`config.mk`:
```
export PLATFORM = asap7
export DESIGN_NAME = lc3_mmio_console_flat
export DESIGN_NICKNAME = d
export VERILOG_FILES = /design/src/rtl/lc3_mmio_console_if.sv /design/src/rtl/lc3_mmio_console.sv /design/src/flat_wrapper.sv
export SDC_FILE = /design/constraint.sdc
export NUM_CORES = 1
export LEC_CHECK = 0
export ABC_AREA = 1
export BUFFER_PORTS_ARGS = -buffer_cell BUFx2_ASAP7_75t_R
export CAP_MARGIN = 20
export CORE_MARGIN = 3
export CORE_UTILIZATION = 48
export CORNER = BC
export CTS_CLUSTER_DIAMETER = 8
export CTS_CLUSTER_SIZE = 20
export DETAILED_ROUTE_END_ITERATION = 10
export GPL_ROUTABILITY_DRIVEN = 1
export MAX_ROUTING_LAYER = M5
export PLACE_DENSITY = 0.73
export SYNTH_ARGS = -nofsm -noshare
export SYNTH_HDL_FRONTEND = slang
export SYNTH_SLANG_ARGS = --single-unit
```
`constraint.sdc`:
```
# times in ps, capacitances in fF
create_clock -name clk -period 270 [get_ports clk]
set_input_delay 40.5 -clock clk [delete_from_list [all_inputs] [get_ports clk]]
set_output_delay 40.5 -clock clk [all_outputs]
set_load 10 [all_outputs]
```
`src/rtl/lc3_mmio_console_if.sv`:
```
// Bus bundle between the LC-3 datapath and the keyboard/display console.
// Carries the MMIO read/write strobes, the keyboard valid/ready byte stream,
// the display valid/ready byte stream and the interrupt request outputs.
// master: datapath / environment side.  slave: console device side.
interface lc3_mmio_console_if;
  logic [15:0] mmio_addr;
  logic [15:0] mmio_wdata;
  logic        mmio_wr;
  logic        mmio_rd;
  logic [15:0] mmio_rdata;
  logic        kb_valid;
  logic [7:0]  kb_data;
  logic        kb_ready;
  logic        ds_valid;
  logic [7:0]  ds_data;
  logic        ds_ready;
  logic        irq;
  logic [2:0]  intp;
  logic [7:0]  intv;
  logic        run;

  modport master (
    output mmio_addr, mmio_wdata, mmio_wr, mmio_rd, kb_valid, kb_data, ds_ready,
    input  mmio_rdata, kb_ready, ds_valid, ds_data, irq, intp, intv, run
  );

  modport slave (
    input  mmio_addr, mmio_wdata, mmio_wr, mmio_rd, kb_valid, kb_data, ds_ready,
    output mmio_rdata, kb_ready, ds_valid, ds_data, irq, intp, intv, run
  );
endinterface

```
`src/rtl/lc3_mmio_console.sv`:
```
// LC-3 memory-mapped keyboard/display console: KBSR/KBDR/DSR/DDR/MCR registers plus interrupt request.
// Latency: read data combinational; register writes and FIFO push/pop visible next cycle; irq one cycle after a priority change.
// Backpressure: kb_ready drops when the keyboard FIFO is full (bytes then dropped, KOVF set); display holds ds_data until ds_ready.
// Ports: clk, rst_n (async active-low), bus (slave modport of lc3_mmio_console_if):
//   mmio_addr/mmio_wdata/mmio_wr/mmio_rd in, mmio_rdata out; kb_valid/kb_data in, kb_ready out;
//   ds_valid/ds_data out, ds_ready in; irq/intp/intv out; run out (MCR[15]).
// KB_DEPTH must be a power of two and at least 2 so the pointers wrap naturally.
module lc3_mmio_console #(
  parameter int         KB_DEPTH = 4,
  parameter logic [2:0] KB_PRIO  = 3'd4,
  parameter logic [7:0] KB_VEC   = 8'h80,
  parameter logic [2:0] DS_PRIO  = 3'd2,
  parameter logic [7:0] DS_VEC   = 8'h81
) (
  input  logic                  clk,
  input  logic                  rst_n,
  lc3_mmio_console_if.slave     bus
);

  localparam int AW = $clog2(KB_DEPTH);
  localparam int CW = AW + 1;
  localparam logic [CW-1:0] FULL_CNT = CW'(KB_DEPTH);

  localparam logic [15:0] ADDR_KBSR = 16'hFE00;
  localparam logic [15:0] ADDR_KBDR = 16'hFE02;
  localparam logic [15:0] ADDR_DSR  = 16'hFE04;
  localparam logic [15:0] ADDR_DDR  = 16'hFE06;
  localparam logic [15:0] ADDR_MCR  = 16'hFFFE;

  typedef enum logic {DS_IDLE, DS_SEND} ds_state_t;

  // ---------------------------------------------------------------------------
  // Address decode (full 16-bit compare)
  // ---------------------------------------------------------------------------
  logic sel_kbsr, sel_kbdr, sel_dsr, sel_ddr, sel_mcr;

  assign sel_kbsr = (bus.mmio_addr == ADDR_KBSR);
  assign sel_kbdr = (bus.mmio_addr == ADDR_KBDR);
  assign sel_dsr  = (bus.mmio_addr == ADDR_DSR);
  assign sel_ddr  = (bus.mmio_addr == ADDR_DDR);
  assign sel_mcr  = (bus.mmio_addr == ADDR_MCR);

  // ---------------------------------------------------------------------------
  // Keyboard FIFO
  // ---------------------------------------------------------------------------
  logic [7:0]    kb_mem [KB_DEPTH];
  logic [AW-1:0] rd_ptr;
  logic [AW-1:0] wr_ptr;
  logic [CW-1:0] kb_cnt;
  logic          kb_full;
  logic          kb_nempty;
  logic          kb_push;
  logic          kb_pop;
  logic [7:0]    kb_head;

  assign kb_full   = (kb_cnt == FULL_CNT);
  assign kb_nempty = (kb_cnt != '0);
  // Full-ness is judged on the current count, so a pop this cycle does not
  // open a slot for a push in the same cycle.
  assign kb_push   = bus.kb_valid && !kb_full;
  // A byte arriving into an empty FIFO is not yet visible, so a KBDR read in
  // that cycle sees an empty FIFO and must not pop.
  assign kb_pop    = bus.mmio_rd && sel_kbdr && kb_nempty;
  assign kb_head   = kb_mem[rd_ptr];

  // Storage needs no reset; the count alone defines which entries are live.
  always_ff @(posedge clk) begin
    if (kb_push) begin
      kb_mem[wr_ptr] <= bus.kb_data;
    end
  end

  always_ff @(posedge clk or negedge rst_n) begin
    if (!rst_n) begin
      rd_ptr <= '0;
      wr_ptr <= '0;
      kb_cnt <= '0;
    end else begin
      if (kb_push) wr_ptr <= wr_ptr + AW'(1);
      if (kb_pop)  rd_ptr <= rd_ptr + AW'(1);
      case ({kb_push, kb_pop})
        2'b10:   kb_cnt <= kb_cnt + CW'(1);
        2'b01:   kb_cnt <= kb_cnt - CW'(1);
        default: kb_cnt <= kb_cnt;
      endcase
    end
  end

  // ---------------------------------------------------------------------------
  // Keyboard status and machine control
  // ---------------------------------------------------------------------------
  logic kie;
  logic kovf;
  logic run_q;

  always_ff @(posedge clk or negedge rst_n) begin
    if (!rst_n) begin
      kie   <= 1'b0;
      kovf  <= 1'b0;
      run_q <= 1'b1;
    end else begin
      if (bus.mmio_wr && sel_kbsr) begin
        kie <= bus.mmio_wdata[14];
        if (bus.mmio_wdata[13]) kovf <= 1'b0;
      end
      // A fresh overflow beats a simultaneous clear so no drop goes unreported.
      if (bus.kb_valid && kb_full) kovf <= 1'b1;
      if (bus.mmio_wr && sel_mcr) run_q <= bus.mmio_wdata[15];
    end
  end

  // ---------------------------------------------------------------------------
  // Display FSM with registered handshake outputs and DSR control bits
  // ---------------------------------------------------------------------------
  ds_state_t ds_state;
  logic      ds_valid_q;
  logic [7:0] ds_data_q;
  logic      die;
  logic      dovf;
  logic      drdy;

  assign drdy = (ds_state == DS_IDLE);

  always_ff @(posedge clk or negedge rst_n) begin
    if (!rst_n) begin
      ds_state   <= DS_IDLE;
      ds_valid_q <= 1'b0;
      ds_data_q  <= 8'h00;
      die        <= 1'b0;
      dovf       <= 1'b0;
    end else begin
      if (bus.mmio_wr && sel_dsr) begin
        die <= bus.mmio_wdata[14];
        if (bus.mmio_wdata[13]) dovf <= 1'b0;
      end
      case (ds_state)
        DS_IDLE: begin
          if (bus.mmio_wr && sel_ddr) begin
            ds_data_q  <= bus.mmio_wdata[7:0];
            ds_valid_q <= 1'b1;
            ds_state   <= DS_SEND;
          end
        end
        DS_SEND: begin
          // ds_data is frozen while the byte is on offer; late writes are lost.
          if (bus.mmio_wr && sel_ddr) dovf <= 1'b1;
          if (bus.ds_ready) begin
            ds_valid_q <= 1'b0;
            ds_state   <= DS_IDLE;
          end
        end
        default: begin
          ds_valid_q <= 1'b0;
          ds_state   <= DS_IDLE;
        end
      endcase
    end
  end

  // ---------------------------------------------------------------------------
  // Interrupt request: keyboard outranks display
  // ---------------------------------------------------------------------------
  logic [2:0] tgt_p;
  logic [7:0] tgt_v;
  logic       irq_q;
  logic [2:0] intp_q;
  logic [7:0] intv_q;

  always_comb begin
    tgt_p = 3'd0;
    tgt_v = 8'h00;
    if (kie && kb_nempty) begin
      tgt_p = KB_PRIO;
      tgt_v = KB_VEC;
    end else if (die && drdy) begin
      tgt_p = DS_PRIO;
      tgt_v = DS_VEC;
    end
  end

  // The datapath re-latches INTP on every irq, so a drop to priority 0 is
  // signalled the same way as a rise, which withdraws the request.
  always_ff @(posedge clk or negedge rst_n) begin
    if (!rst_n) begin
      irq_q  <= 1'b0;
      intp_q <= 3'd0;
      intv_q <= 8'h00;
    end else begin
      irq_q <= 1'b0;
      if (tgt_p != intp_q) begin
        irq_q  <= 1'b1;
        intp_q <= tgt_p;
        intv_q <= tgt_v;
      end
    end
  end

  // ---------------------------------------------------------------------------
  // Read mux (combinational, same cycle as the strobe)
  // ---------------------------------------------------------------------------
  always_comb begin
    bus.mmio_rdata = 16'h0000;
    case (bus.mmio_addr)
      ADDR_KBSR: bus.mmio_rdata = {kb_nempty, kie, kovf, 13'h0000};
      ADDR_KBDR: bus.mmio_rdata = kb_nempty ? {8'h00, kb_head} : 16'h0000;
      ADDR_DSR:  bus.mmio_rdata = {drdy, die, dovf, 13'h0000};
      ADDR_DDR:  bus.mmio_rdata = {8'h00, ds_data_q};
      ADDR_MCR:  bus.mmio_rdata = {run_q, 15'h0000};
      default:   bus.mmio_rdata = 16'h0000;
    endcase
  end

  assign bus.kb_ready = !kb_full;
  assign bus.ds_valid = ds_valid_q;
  assign bus.ds_data  = ds_data_q;
  assign bus.irq      = irq_q;
  assign bus.intp     = intp_q;
  assign bus.intv     = intv_q;
  assign bus.run      = run_q;

endmodule

```
`src/flat_wrapper.sv`:
```
// flat-port wrapper written by rule: the top's interface ports become plain ports
module lc3_mmio_console_flat 
#(
  parameter int         KB_DEPTH = 4,
  parameter logic [2:0] KB_PRIO  = 3'd4,
  parameter logic [7:0] KB_VEC   = 8'h80,
  parameter logic [2:0] DS_PRIO  = 3'd2,
  parameter logic [7:0] DS_VEC   = 8'h81
)
  (clk, rst_n, bus_mmio_addr, bus_mmio_wdata, bus_mmio_wr, bus_mmio_rd, bus_kb_valid, bus_kb_data, bus_ds_ready, bus_mmio_rdata, bus_kb_ready, bus_ds_valid, bus_ds_data, bus_irq, bus_intp, bus_intv, bus_run);
  lc3_mmio_console_if bus_i ();
  input  logic clk;
  input  logic rst_n;
  input wire logic [$bits(bus_i.mmio_addr)-1:0] bus_mmio_addr;
  input wire logic [$bits(bus_i.mmio_wdata)-1:0] bus_mmio_wdata;
  input wire logic [$bits(bus_i.mmio_wr)-1:0] bus_mmio_wr;
  input wire logic [$bits(bus_i.mmio_rd)-1:0] bus_mmio_rd;
  input wire logic [$bits(bus_i.kb_valid)-1:0] bus_kb_valid;
  input wire logic [$bits(bus_i.kb_data)-1:0] bus_kb_data;
  input wire logic [$bits(bus_i.ds_ready)-1:0] bus_ds_ready;
  output wire logic [$bits(bus_i.mmio_rdata)-1:0] bus_mmio_rdata;
  output wire logic [$bits(bus_i.kb_ready)-1:0] bus_kb_ready;
  output wire logic [$bits(bus_i.ds_valid)-1:0] bus_ds_valid;
  output wire logic [$bits(bus_i.ds_data)-1:0] bus_ds_data;
  output wire logic [$bits(bus_i.irq)-1:0] bus_irq;
  output wire logic [$bits(bus_i.intp)-1:0] bus_intp;
  output wire logic [$bits(bus_i.intv)-1:0] bus_intv;
  output wire logic [$bits(bus_i.run)-1:0] bus_run;
  assign bus_i.mmio_addr = bus_mmio_addr;
  assign bus_i.mmio_wdata = bus_mmio_wdata;
  assign bus_i.mmio_wr = bus_mmio_wr;
  assign bus_i.mmio_rd = bus_mmio_rd;
  assign bus_i.kb_valid = bus_kb_valid;
  assign bus_i.kb_data = bus_kb_data;
  assign bus_i.ds_ready = bus_ds_ready;
  assign bus_mmio_rdata = bus_i.mmio_rdata;
  assign bus_kb_ready = bus_i.kb_ready;
  assign bus_ds_valid = bus_i.ds_valid;
  assign bus_ds_data = bus_i.ds_data;
  assign bus_irq = bus_i.irq;
  assign bus_intp = bus_i.intp;
  assign bus_intv = bus_i.intv;
  assign bus_run = bus_i.run;
  lc3_mmio_console #(.KB_DEPTH(KB_DEPTH), .KB_PRIO(KB_PRIO), .KB_VEC(KB_VEC), .DS_PRIO(DS_PRIO), .DS_VEC(DS_VEC)) u_core (.clk(clk), .rst_n(rst_n), .bus(bus_i));
endmodule
```
* Word level (Yosys, flattened, before mapping)
Memory sizes are Yosys's and may differ from the RTL's. Cells that the tools add are included.
Operators by class: $add $sub $neg 4, eq/ne operators 11, muxes and demuxes 23, bitwise logic cells 1, reduce and logical (&&, ||, !) cells 18
Operators by type and width (count):
- $eq 16x16->1 const B | 5
- $pmux 16 s5 | 1
- $mux 8 | 3
- $mux 1 | 14
- $logic_and 1x1->1 | 10
- $pmux 3 s2 | 1
- $reduce_and 2->1 | 3
- $reduce_bool 2->1 | 3
- $add 2x1->2 const B | 2
- $ne 2x2->1 const B | 2
- $pmux 1 s2 | 2
- $add 3x1->3 const B | 1
- $eq 3x3->1 const B | 1
- $mux 3 | 1
- $ne 3x3->1 | 1
- $reduce_bool 3->1 | 1
- $sub 3x1->3 const B | 1
- $eq 2x1->1 const B | 1
- $eq 2x2->1 const B | 1
- $mux 2 | 1
- $logic_not 1->1 | 1
- $not 1->1 | 1
Storage, ports and cells: register bits 34, memory bits (writable) 32, output and inout port bits 39, logic and storage cells 72, memories 1
Memories:
- u_core.kb_mem | depth 4, bits a word 8, read ports 1, clocked after memory_dff 0, wr ports 1, RTL line lc3_mmio_console.sv:46 | logic [7:0] kb_mem [KB_DEPTH];

* Longest topological paths before layout
Gate-level depths: netlist of run 1.
depth after elaboration 6, depth in mapped cells 9, gate-level depth less buffers 9

* Worst setup path after synthesis of run 1
Ideal clock, no wire load.
kind reg-to-reg, start register u_core.kb_cnt[0], end memory u_core.kb_mem[1][5], arrival 198.5 ps, data required time 255.0 ps, setup slack 56.5 ps, stages on the path, launching flop included 10, buffers on the path 1, period minus slack after synthesis 213.5 ps, cell sequence DFFASRHQNx1 -> AND2x4 -> NAND2x2 -> AND2x4 -> INVx6 -> NOR2x2 -> NAND2x2 -> BUFx6f -> NAND2x1 -> OA21x2
On the way: word-level cells in the longest chain between the ends 5
Ends and longest elaborated chain:
- start, declared | RTL line lc3_mmio_console.sv:49 | logic [CW-1:0] kb_cnt;
- start signal, assigned | RTL line lc3_mmio_console.sv:82 | 2'b10: kb_cnt <= kb_cnt + CW'(1);
- start signal, assigned | RTL line lc3_mmio_console.sv:83 | 2'b01: kb_cnt <= kb_cnt - CW'(1);
- start signal, assigned | RTL line lc3_mmio_console.sv:84 | default: kb_cnt <= kb_cnt;
- $eq 3x3->1 | RTL line lc3_mmio_console.sv:56 | assign kb_full = (kb_cnt == FULL_CNT);
- $logic_not 1->1
- via bus_kb_ready | RTL line flat_wrapper.sv:22 | output wire logic [$bits(bus_i.kb_ready)-1:0] bus_kb_ready;
- $logic_and 1x1->1 | RTL line lc3_mmio_console.sv:60 | assign kb_push = bus.kb_valid && !kb_full;
- $mux 1 | RTL line lc3_mmio_console.sv:68 | if (kb_push) begin
- $mux 1 (implied by the code) | RTL line lc3_mmio_console.sv:69 | kb_mem[wr_ptr] <= bus.kb_data;
- end, declared | RTL line lc3_mmio_console.sv:46
The timed path passes the listed nets, and every way through them passes these cells.

* Final worst setup path of run 1
start register u_core.kb_cnt[1], end output port bus_mmio_rdata[1]
On the way: word-level cells in the longest chain between the ends 3
Ends and longest elaborated chain:
- $reduce_bool 3->1 | RTL line lc3_mmio_console.sv:57 | assign kb_nempty = (kb_cnt != '0);
- $mux 8 | RTL line lc3_mmio_console.sv:205 | ADDR_KBDR: bus.mmio_rdata = kb_nempty ? {8'h00, kb_head} : 16'h0000;
- $pmux 16 s5 | RTL line lc3_mmio_console.sv:203 | case (bus.mmio_addr)
- end, declared | RTL line flat_wrapper.sv:21 | output wire logic [$bits(bus_i.mmio_rdata)-1:0] bus_mmio_rdata;
No other way between the ends.

==> results of run 1 <==
## per-stage QoR
step           cell area, µm²  hold WS [ps]  power, mW
3_3_place_gp             53.9          38.2      0.988
5_1_grt                  56.6         0.326       1.36
2_1_floorplan            49.0          14.7      0.970
6_report                 56.6          3.22       1.31
3_5_place_dp             53.9          39.0      0.994
4_1_cts                  56.5          2.86       1.32
## worst max-delay path, stage by stage (launching register included)
cell,delay (ps)
DFFASRHQNx1,47
AND2x4,21
NAND2x1,19
NAND3x2,29
AO21x1,20
OAI21x1,9
BUFx3,23
## synthesized netlist by cell type (all sizes together)
library cell and number:
AND4 3, NAND3 6, NAND2 56, AND3 6, DFFHQN 32, TIELO 1
TIEHI 1, OA211 1, AOI21 4, OA21 16, OAI21 26, XNOR2 1
INV 52, AO21 60, NOR3 2, AOI22 1, BUF 25, XOR2 6
AO22 2, NOR2 36, AND2 5, OR4 2, DFFASRHQN 26
## flip-flops by register name, indices dropped and copies added, names as in the netlist, 2 cells and up
name / count
u_core.kb_cnt: 3
u_core.bus.ds_data: 8
u_core.rd_ptr: 2
u_core.bus.intv: 2
u_core.kb_mem: 32
u_core.wr_ptr: 2
## worst paths after layout
path | start | endpoint | slack, ps | cells past startpoint
min reg2reg | u_core.bus.ds_valid | u_core.bus.ds_valid | 39 | 1
max in group asynchronous | rst_n | u_core.bus.run | 220 | 1
max | u_core.kb_cnt[1] | bus_mmio_rdata[1] | 11 | 6
min in group clk | bus_mmio_wdata[3] | u_core.bus.ds_data[3] | 4 | 3
min | rst_n | u_core.bus.irq | 3 | 1
max reg2reg | u_core.kb_cnt[1] | u_core.kb_cnt[0] | 57 | 6
## kinds of logic (layout without fill, tap and decap cells)
| family | after synthesis | in the layout | synth area share [%] |
|---|---|---|---|
| XOR/XNOR | 7 | 7 | 2.37 |
| other | 2 | 38 | 0.184 |
| flip-flops | 58 | 58 | 40.5 |
| AND/OR/NAND/NOR | 116 | 116 | 23.8 |
| AO/OA/AOI/OAI | 110 | 110 | 23.1 |
| buffers and inverters | 77 | 143 | 10.1 |
## report_power, final
part | internal, mW | switching [mW] | leakage (nW) | total (mW)
Sequential | 0.469 | 0.0792 | 7.55 | 0.548
Combinational | 0.220 | 0.226 | 22.6 | 0.446
Clock | 0.191 | 0.127 | 1.80 | 0.318
## cell type report
cell class / instances / share of cell area (%)
Clock buffer: 15 / 3.66
Clock inverter: 1 / 0.129
Timing Repair Buffer: 75 / 10.1
Sequential cell: 58 / 33.9
Tie cell: 38 / 2.94
Multi-Input combinational cell: 233 / 41.5
Tap cell: 70 / 3.61
Inverter: 52 / 4.20
## what timing repair did
item,4_1_cts,5_1_grt
gates resized for setup,2,8
endpoints found under the hold margin,1,0
hold buffers,1,0
setup buffers,2,0
setup endpoints to repair,8,8
pin swaps,1,1
## metal layers
layer	share of wire [%]	wire length, µm	GRT usage, %
M7	0	0	-
M4	13	136	2.86
M2	35	367	10.4
M3	42	437	8.76
M6	0	0	-
M5	9.5	99	2.94
## cells in the final DEF (no fill, tap or decap), types with 16 or more instances in the layout
cell type and n:
NOR2x1 35, TIEHIx1 26, OA21x2 16, AO21x1 58, OAI21x1 26, DFFASRHQNx1 26, DFFHQNx1 32, NAND2x1 53
INVx1 49, BUFx2 70
==> results.txt, run 1 <==
----------------------------------------------------
[Clocking]
  CTS root buf ... BUFx2
  Maximum root-to-sink buffer count ... 2
  CTS tree ... built
  Clock network latency to the later pin of the worst-skew pair ... 44 ps
  Clock slew at the register clock pins of the worst setup and hold paths ... 23 ps
  Number of buffers created by CTS ... 9
  CTS H-tree lvls ... 3
  Clock net sink count ... 58

[Routing]
  First-iteration detailed-routing DRC count ... 55
  Wire per inst ... 1.92 µm
  Drc violations ... 0
  Final wirelength ... 1040 µm
  Via/cell ratio ... about 6.1
  Overall via count from detail_route ... about 3300
  DRT Pass-1 Iters ... 4
  Remaining number of nets flagged by the antenna check after routing ... 0

[Die]
  Area of the core ... about 93 µm²
  Overall die width ... 15.9 µm
  Ports ... 85
  # rows ... 35
  Initial core utilization ... 50.8%
  Floorplan die height ... 15.9 µm
  Floorplan die area ... 254 µm²

[Timing]
  Final Max Tran Viols ... 0
  Final hold violations ... 0
  Number of failing setup endpoints in the final timing report ... 0
  Max Clock Skew ... ~3 ps
  Unrepaired setup endpoints after global routing ... no
  Tcrit/Tclk final ... a little over nine tenths
  Clock period minus final worst setup slack ... about 260 ps
  Slack of the critical path ... approximately 11 ps
  Max Fclk ... between 3 and 4 GHz
  Slew @ Worst Pin ... between 90 and 100 ps
  Worst slew slack as a fraction of its limit ... 71.3%
  Summed negative setup slack over all endpoints ... 0 ps

[Synth]
  Sequential element share of the synthesized area ... between 40% and 50%
  Flop and latch count out of synthesis ... 58
  Total of warnings raised by yosys ... 1
  Synthesized instance count ... 370
  Cell area after synthesis ... 47.4 µm²
  Number of unique standard cell types used by synthesis ... 32
  Synth area leader ... DFFASRHQNx1
  Synth top area cells ... DFFASRHQNx1, DFFHQNx1, AO21x1, NAND2x1, NOR2x1
  Synth top area share ... 20.8%
  Syn avg cell area ... 0.128 µm²

[Worst setup path]
  CP Capture Type ... output pin
  Nature of the critical path startpoint ... flip-flop
  CP max FO ... 8
  Kind of critical path ... flip-flop to output pin
  Data required time at the worst endpoint ... between 200 and 250 ps
  Data arrival time of the critical path ... between 200 and 250 ps

[GRT]
  Vias in the first global route ... 3151
  Maximum number of pins on one net before global-route repair ... 27
  Global-route wire length before repair ... 1610 µm
  Global-route congestion overflow total ... 0
  GRT Util Overall ... 6.56%

[Power and ir drop]
  Worst vdd ir ... 8.89 mV
  Standby leakage power ... 31.9 nW
  Ratio of total power to cell area ... 23200 mW/mm²

[Layout]
  Nets ... 513
  Signed area change from the synthesized netlist to the final layout ... 19.3%
  Area of all sequential standard cells ... 19.2 µm²
  Share of post-route cells with drive strength above 1 ... 27.8%
  Post-route core utilization ... 60.6%
  Final instance count without filler cells ... 542
  Antenna cell count ... 0
  Multi-input combinational cell area ... 23.5 µm²
  Fill cells ... between 500 and 600

[Place]
  Post-placement cell count ... 523
  Buffers on Ports ... 67
  Setup slack at placement ... 27.1 ps
  Last weighted congestion value of the routability-driven placer ... ~0.59
  DPL Wire Length ... between 800 and 900 µm

[Outcome]
  Outcome ... completed

[Hold path]
  Type of the most critical hold path ... primary input to async pin

[Job]
  Reported max-cap violation count ... 0

----------------------------------------------------
No activity file was read; power rests on OpenSTA's default activity.
==> run 2: changes to the inputs <==
--- a/config.mk
+++ b/config.mk
@@ -16,7 +16,8 @@
 export DETAILED_ROUTE_END_ITERATION = 10
 export GPL_ROUTABILITY_DRIVEN = 1
 export MAX_ROUTING_LAYER = M5
-export PLACE_DENSITY = 0.73
+export PLACE_DENSITY = 0.76
+export SETUP_SLACK_MARGIN = 30.0
 export SYNTH_ARGS = -nofsm -noshare
 export SYNTH_HDL_FRONTEND = slang
 export SYNTH_SLANG_ARGS = --single-unit
==> constraint.sdc (replaced) <==
# times in ps, capacitances in fF
create_clock -name clk -period 220 [get_ports clk]
set_input_delay 33 -clock clk [delete_from_list [all_inputs] [get_ports clk]]
set_output_delay 33 -clock clk [all_outputs]
set_load 10 [all_outputs]
==> run 2 against run 1 <==
The flow now finishes with violations (setup timing); register-to-register slack got worse by 65 ps; routed wire length increased by 16%; sequential power increased by 25%; combinational power increased by 73%; highest routed layer unchanged; clock skew increased by 0.62 ps; total power increased by 30%; first-iteration DRC count increased by 22%; die area unchanged; non-clock buffer count increased by 70; worst hold slack improved by 1.7 ps; final cell count increased by 13%; critical endpoint unchanged; via count increased by 14%; largest power group is now combinational cells.
==> results.txt, run 2 (same netlist as run 1, synthesis figures left out) <==
----------------------------------------------------
[Outcome]
  Outcome ... finished with violations (was completed)
  Violations in the final reports ... setup timing

[Clocking]
  CTS tree ... built (unchanged)
  Clock network latency to the later pin of the worst-skew pair ... 46 ps (was 44 ps)
  Number of buffers created by CTS ... 9 (unchanged)
  Clock net sink count ... 58 (unchanged)
  Maximum root-to-sink buffer count ... 2 (unchanged)
  Clock slew at the register clock pins of the worst setup and hold paths ... 27 ps (was 23 ps)
  CTS root buf ... BUFx2 (unchanged)
  CTS H-tree lvls ... 3 (unchanged)

[Routing]
  Remaining number of nets flagged by the antenna check after routing ... 0 (unchanged)
  Drc violations ... 0 (unchanged)
  Wire per inst ... 1.96 µm (was 1.92 µm)
  DRT Pass-1 Iters ... 4 (unchanged)
  Via/cell ratio ... 6.08 (about the same)
  Final wirelength ... 1200 µm (was 1040 µm)
  Overall via count from detail_route ... 3741 (was 3295)
  First-iteration detailed-routing DRC count ... 67 (was 55)

[Layout]
  Most frequent standard cell in the layout excluding fill and tap cells ... BUFx2 (unchanged)
  Share of post-route cells with drive strength above 1 ... 43.5% (was 27.8%)
  Commonest cells after routing, fill and taps aside ... BUFx2, AO21x1, NAND2x1 (unchanged)
  Signed area change from the synthesized netlist to the final layout ... 39.9% (was 19.3%)
  Largest register by flop count ... u_core.kb_mem (unchanged)
  Antenna cell count ... 0 (unchanged)
  Post-route core utilization ... 71.0% (was 60.6%)
  Largest register FFs ... 32 (unchanged)
  Nets ... 586 (was 513)
  Fill cells ... 423 (was 527)

[Timing]
  Number of failing setup endpoints in the final timing report ... 40 (was 0)
  Final Max Tran Viols ... 0 (unchanged)
  Clock period minus final worst setup slack ... 240 ps
  Unrepaired setup endpoints after global routing ... yes (was no)
  Slack of the critical path ... -19.9 ps (was 10.8 ps)
  Final worst hold slack ... 4.95 ps (was 3.22 ps)
  Final hold violations ... 0 (unchanged)
  Tcrit/Tclk final ... 109%
  Max Clock Skew ... 3.61 ps (was 2.99 ps)
  Max Fclk ... 4.17 GHz
  Worst slew slack as a fraction of its limit ... 73.0% (was 71.3%)
  Slew @ Worst Pin ... 86.5 ps (was 91.8 ps)

[Power and ir drop]
  Standby leakage power ... 42.6 nW (was 31.9 nW)
  Worst vdd ir ... 6.71 mV (was 8.89 mV)
  Ratio of total power to cell area ... 25800 mW/mm² (was 23200 mW/mm²)

[Die]
  Initial core utilization ... 50.8% (unchanged)
  Overall die width ... 15.9 µm (unchanged)
  Floorplan die area ... 254 µm² (unchanged)
  Ports ... 85 (unchanged)
  Area of the core ... 93.4 µm² (unchanged)
  Floorplan die height ... 15.9 µm (unchanged)
  # rows ... 35 (unchanged)

[Place]
  Last weighted congestion value of the routability-driven placer ... 0.590 (was 0.592)
  DPL Wire Length ... 848 µm (was 824 µm)
  Buffers on Ports ... 67 (unchanged)

[Hold path]
  Type of the most critical hold path ... primary input to async pin (unchanged)

[Worst setup path]
  Nature of the critical path startpoint ... flip-flop (unchanged)
  CP Capture Type ... output pin (unchanged)
  Data required time at the worst endpoint ... 187 ps (was 230 ps)
  Kind of critical path ... flip-flop to output pin (unchanged)
  Reg-to-reg startpoint ... u_core.kb_cnt[1] (unchanged)
  Data arrival time of the critical path ... 207 ps (was 219 ps)
  Crit path launch ... u_core.rd_ptr[0] (was u_core.kb_cnt[1])
  Endpoint of the most critical register-to-register path ... u_core.kb_mem[3][2] (was u_core.kb_cnt[0])
  Worst Reg-to-Reg Cells ... 12 (was 6)
  Reg2reg setup slack ... -8 ps (was 57 ps)
  CP max FO ... 8 (unchanged)

[GRT]
  Maximum number of pins on one net before global-route repair ... 27 (unchanged)
  Vias in the first global route ... 3486 (was 3151)
  Global-route congestion overflow total ... 0 (unchanged)
  Global-route wire length before repair ... 1760 µm (was 1610 µm)
  GRT Util Overall ... 7.12% (was 6.56%)

[Job]
  Reported max-cap violation count ... 0 (unchanged)

----------------------------------------------------
==> run 2: cell count changes in the layout (fill, tap and decap cells not counted), moves of 9 or more <==
cell | before | now
BUFx6f | 0 | 29
BUFx3 | 15 | 40
NAND2x2 | 3 | 14
BUFx2 | 70 | 80
NAND2x1 | 53 | 44
NOR2x1 | 35 | 26
NOR2x2 | 1 | 10
==> run 2: metrics by stage <==
stage | worst slack, ps | setup TNS, ps | instance area, µm² | power, mW | cells
2_1_floorplan | 6.89 | 0 | 49.9 | 1.21 | 406
3_3_place_gp | -3.87 | -22.4 | 56.4 | 1.25 | 541
3_5_place_dp | -4.48 | -25.9 | 56.4 | 1.26 | 541
4_1_cts | -15.3 | -116 | 63.7 | 1.61 | 602
5_1_grt | -26.2 | -546 | 66.3 | 1.76 | 615
6_report | -19.9 | -261 | 66.3 | 1.71 | 615
==> run 2: routing by layer <==
metal	GRT usage, %	wire, µm	vias up
M1	-	-	1473
M2	11.4	425	2004
M3	11.0	579	204
M4	2.05	119	60
M5	2.19	79	0
M6	-	0	0
M7	-	0	-
==> run 2: power breakdown <==
group,internal [mW],leakage [nW],switching [mW],total [mW]
combinational,0.423,34.2,0.347,0.770
clock,0.0783,0.877,0.179,0.257
sequential,0.576,7.55,0.109,0.685
total,1.08,42.6,0.635,1.71
==> run 2: what timing repair did <==
action                     4_1_cts  5_1_grt
setup endpoints to repair       32       52
setup buffers                   24        7
hold endpoints to repair        43       12
hold buffers                    18        4
cloned                           3        2
gates resized for setup         70       33
pin swaps                       26       22
==> run 2: critical path, cell delays in order (launching register included) <==
cell and delay [ps]:
DFFASRHQNx1 49, BUFx3 20, INVx4 9, AO21x1 17, AO21x1 17, AO21x1 19
OAI21x1 8, BUFx6f 18
==> run 2: cell type report <==
type,instances,area (µm²),area share (%)
repair buffers,145,13.9,21.0
clock inverters,7,0.846,1.27
tie cells,38,1.66,2.51
multi-input cells,235,25.4,38.2
flip-flops and latches,58,19.2,28.9
repair inverters,1,0.0583,0.0879
clock buffers,9,0.656,0.989
well taps,70,2.04,3.08
inverters,52,2.60,3.91
==> run 2: how the worst max path moves through the flow <==
stage / endpoint / slack (ps) / cells past startpoint
2_1_floorplan: u_core.kb_mem[1][5] / 7 / 9
3_3_place_gp: bus_mmio_rdata[15] / -4 / 10
3_5_place_dp: bus_mmio_rdata[15] / -4 / 10
4_1_cts: bus_mmio_rdata[3] / -15 / 7
5_1_grt: bus_mmio_rdata[1] / -26 / 7
6_report: bus_mmio_rdata[1] / -20 / 7
==> run 3: changes to the inputs <==
--- a/config.mk
+++ b/config.mk
@@ -17,7 +17,9 @@
 export GPL_ROUTABILITY_DRIVEN = 1
 export MAX_ROUTING_LAYER = M5
 export PLACE_DENSITY = 0.76
+export REMOVE_ABC_BUFFERS = 1
 export SETUP_SLACK_MARGIN = 30.0
+export SLEW_MARGIN = 20
 export SYNTH_ARGS = -nofsm -noshare
 export SYNTH_HDL_FRONTEND = slang
 export SYNTH_SLANG_ARGS = --single-unit
==> run 3 against run 2 <==
Sequential power about the same; total power grew 7.3%; global-route usage barely moved; the flow still finishes with violations (setup timing); clock-buffer cell count up 6; largest power group unchanged; sequential cell count stayed put; final cell count decreased by 1.3%; clock skew about the same; first-iteration DRC count down 60%; utilization down 0.16 points; sequential share of layout area up 0.064 points.
==> results.txt, run 3 (same netlist as run 1, synthesis figures left out) <==
----------------------------------------------------
[Die]
  Initial core utilization ... 50.8% (unchanged)
  Floorplan die area ... 254 µm² (unchanged)
  Ports ... 85 (unchanged)
  Overall die width ... 15.9 µm (unchanged)
  Area of the core ... 93.4 µm² (unchanged)
  # rows ... 35 (unchanged)
  Floorplan die height ... 15.9 µm (unchanged)

[Routing]
  Overall via count from detail_route ... 3661 (was 3741)
  Via/cell ratio ... 6.03 (was 6.08)
  Drc violations ... 0 (unchanged)
  M3 wire length ... 577 µm (was 579 µm)
  Wire per inst ... 1.98 µm (was 1.96 µm)
  Post-route M2 wirelength ... 387 µm (was 425 µm)
  DRT Pass-1 Iters ... 4 (unchanged)
  First-iteration detailed-routing DRC count ... 27 (was 67)
  M4 wire length ... 153 µm (was 119 µm)
  Final wirelength ... 1200 µm (about the same)
  Remaining number of nets flagged by the antenna check after routing ... 0 (unchanged)

[Timing]
  Number of failing setup endpoints in the final timing report ... 41 (was 40)
  Max Clock Skew ... 3.65 ps (was 3.61 ps)
  Final Max Tran Viols ... 0 (unchanged)
  Summed negative setup slack over all endpoints ... -275 ps (was -261 ps)
  Worst slew slack as a fraction of its limit ... 70.1% (was 73.0%)
  Max Fclk ... 4.27 GHz (was 4.17 GHz)
  Tcrit/Tclk final ... 106% (was 109%)
  Final hold violations ... 0 (unchanged)
  Slack of the critical path ... -14.2 ps (was -19.9 ps)
  Clock period minus final worst setup slack ... 234 ps (was 240 ps)
  Unrepaired setup endpoints after global routing ... yes (unchanged)
  Slew @ Worst Pin ... 95.8 ps (was 86.5 ps)

[GRT]
  Global-route congestion overflow total ... 0 (unchanged)
  Maximum number of pins on one net before global-route repair ... 27 (unchanged)
  Vias in the first global route ... 3571 (was 3486)
  Global-route wire length before repair ... 1780 µm (was 1760 µm)
  GRT Util Overall ... 7.15% (was 7.12%)

[Clocking]
  CTS H-tree lvls ... 3 (unchanged)
  CTS tree ... built (unchanged)
  CTS root buf ... BUFx2 (unchanged)
  Clock net sink count ... 58 (unchanged)
  Number of buffers created by CTS ... 9 (unchanged)
  Maximum root-to-sink buffer count ... 2 (unchanged)
  Clock network latency to the later pin of the worst-skew pair ... 45 ps (was 46 ps)
  Clock slew at the register clock pins of the worst setup and hold paths ... 23 ps (was 27 ps)

[Outcome]
  Violations in the final reports ... setup timing (unchanged)
  Outcome ... finished with violations (unchanged)

[Layout]
  Largest register FFs ... 32 (unchanged)
  Fill cells ... 446 (was 423)
  Most frequent standard cell in the layout excluding fill and tap cells ... BUFx2 (unchanged)
  Commonest cells after routing, fill and taps aside ... BUFx2, AO21x1, INVx1 (was BUFx2, AO21x1, NAND2x1)
  Share of post-route cells with drive strength above 1 ... 40.6% (was 43.5%)
  Largest register by flop count ... u_core.kb_mem (unchanged)
  Signed area change from the synthesized netlist to the final layout ... 39.6% (was 39.9%)
  Post-route core utilization ... 70.9% (was 71.0%)
  Antenna cell count ... 0 (unchanged)
  Nets ... 578 (was 586)

[Hold path]
  End point of the worst hold path ... u_core.kb_mem[0][7]
  Type of the most critical hold path ... primary input to flip-flop (was primary input to async pin)
  Hold Startpoint ... bus_kb_data[7]
  Hold Path Stages ... 2

[Worst setup path]
  CP max stage delay ... 45 ps (was 49 ps)
  Data arrival time of the critical path ... 201 ps (was 207 ps)
  CP most frequent cell ... AO21x1 (unchanged)
  CP Capture Type ... output pin (unchanged)
  Nature of the critical path startpoint ... flip-flop (unchanged)
  Reg2reg setup slack ... -11 ps (was -8 ps)
  Endpoint of the most critical register-to-register path ... u_core.kb_mem[3][6] (was u_core.kb_mem[3][2])
  CP max FO ... 16 (was 8)
  Slowest stage cell on the critical path ... DFFASRHQNx1 (unchanged)
  Kind of critical path ... flip-flop to output pin (unchanged)
  Data required time at the worst endpoint ... 187 ps (about the same)
  Worst Reg-to-Reg Cells ... 12 (unchanged)
  Reg-to-reg startpoint ... u_core.kb_cnt[0] (was u_core.kb_cnt[1])
  Cells along the critical path ... BUFx3 > AO21x1 > AO21x1 > AO21x1 > OAI21x1 > BUFx6f (was BUFx3 > INVx4 > AO21x1 > AO21x1 > AO21x1 > OAI21x1 > BUFx6f)

[Place]
  Buffers on Ports ... 67 (unchanged)
  Last weighted congestion value of the routability-driven placer ... 0.588 (was 0.590)
  DPL Wire Length ... 824 µm (was 848 µm)

[Power and ir drop]
  Ratio of total power to cell area ... 27800 mW/mm² (was 25800 mW/mm²)
  Standby leakage power ... 42.8 nW (was 42.6 nW)
  Worst vdd ir ... 8.74 mV (was 6.71 mV)
  Overall power ... 1.84 mW (was 1.71 mW)

[Job]
  Reported max-cap violation count ... 0 (unchanged)

----------------------------------------------------
[run 3: repair_timing]
| action | in CTS | in global routing |
|---|---|---|
| gates cloned | 2 | 2 |
| hold buffers | 13 | 5 |
| resized for setup | 86 | 35 |
| pin swaps | 29 | 24 |
| hold endpoints to repair | 21 | 11 |
| setup endpoints to repair | 33 | 51 |
| setup buffers | 18 | 10 |
[run 3: critical path, delay by kind of cell (launching register included)]
kind / cells / cell delay, ps
flops: 1 / 45
compound gates: 4 / 62
buf+inv: 2 / 44
[run 3: worst max-delay path by stage]
stage	startpoint	to	slack [ps]	cells past startpoint
final	u_core.rd_ptr[0]	bus_mmio_rdata[0]	-14	6
after global routing	u_core.rd_ptr[0]	bus_mmio_rdata[0]	-23	6
after CTS	u_core.rd_ptr[0]	bus_mmio_rdata[0]	-15	6
after detailed placement	bus_mmio_addr[10]	bus_mmio_rdata[3]	-4	9
after global placement	bus_mmio_addr[10]	bus_mmio_rdata[3]	-1	9
after floorplan	u_core.rd_ptr[0]	bus_mmio_rdata[0]	-11	5
[run 3: cell type report]
type	instances	area, µm²	area share [%]
Clock inverter	1	0.0729	0.110
Tie cell	38	1.66	2.51
Multi-Input combinational cell	235	24.9	37.7
Tap cell	70	2.04	3.08
Inverter	52	2.45	3.70
Sequential cell	58	19.2	29.0
Clock buffer	15	2.11	3.19
Timing Repair Buffer	138	13.7	20.7
[run 3: report_power, final]
group          internal [mW]  switching [mW]
logic                  0.413           0.347
registers              0.576           0.107
clock network          0.240           0.155
total                   1.23           0.609
[run 3: layer usage]
metal,GRT usage [%],share of wire (%),vias up
M1,-,-,1457
M2,10.3,32,1918
M3,10.9,48,226
M4,2.63,13,60
M5,3.08,7.1,0
M6,-,0,0
M7,-,0,-
[run 3: through the flow]
step / cells / hold slack [ps] / cell area (µm²) / worst slack [ps]
2_1_floorplan: 381 / 7.21 / 46.6 / -11.4
6_report: 607 / 4.06 / 66.2 / -14.2
4_1_cts: 590 / 0.569 / 63.4 / -14.8
3_5_place_dp: 541 / 38.8 / 55.6 / -3.53
3_3_place_gp: 541 / 38.3 / 55.6 / -1.31
5_1_grt: 607 / 1.17 / 66.2 / -23.0
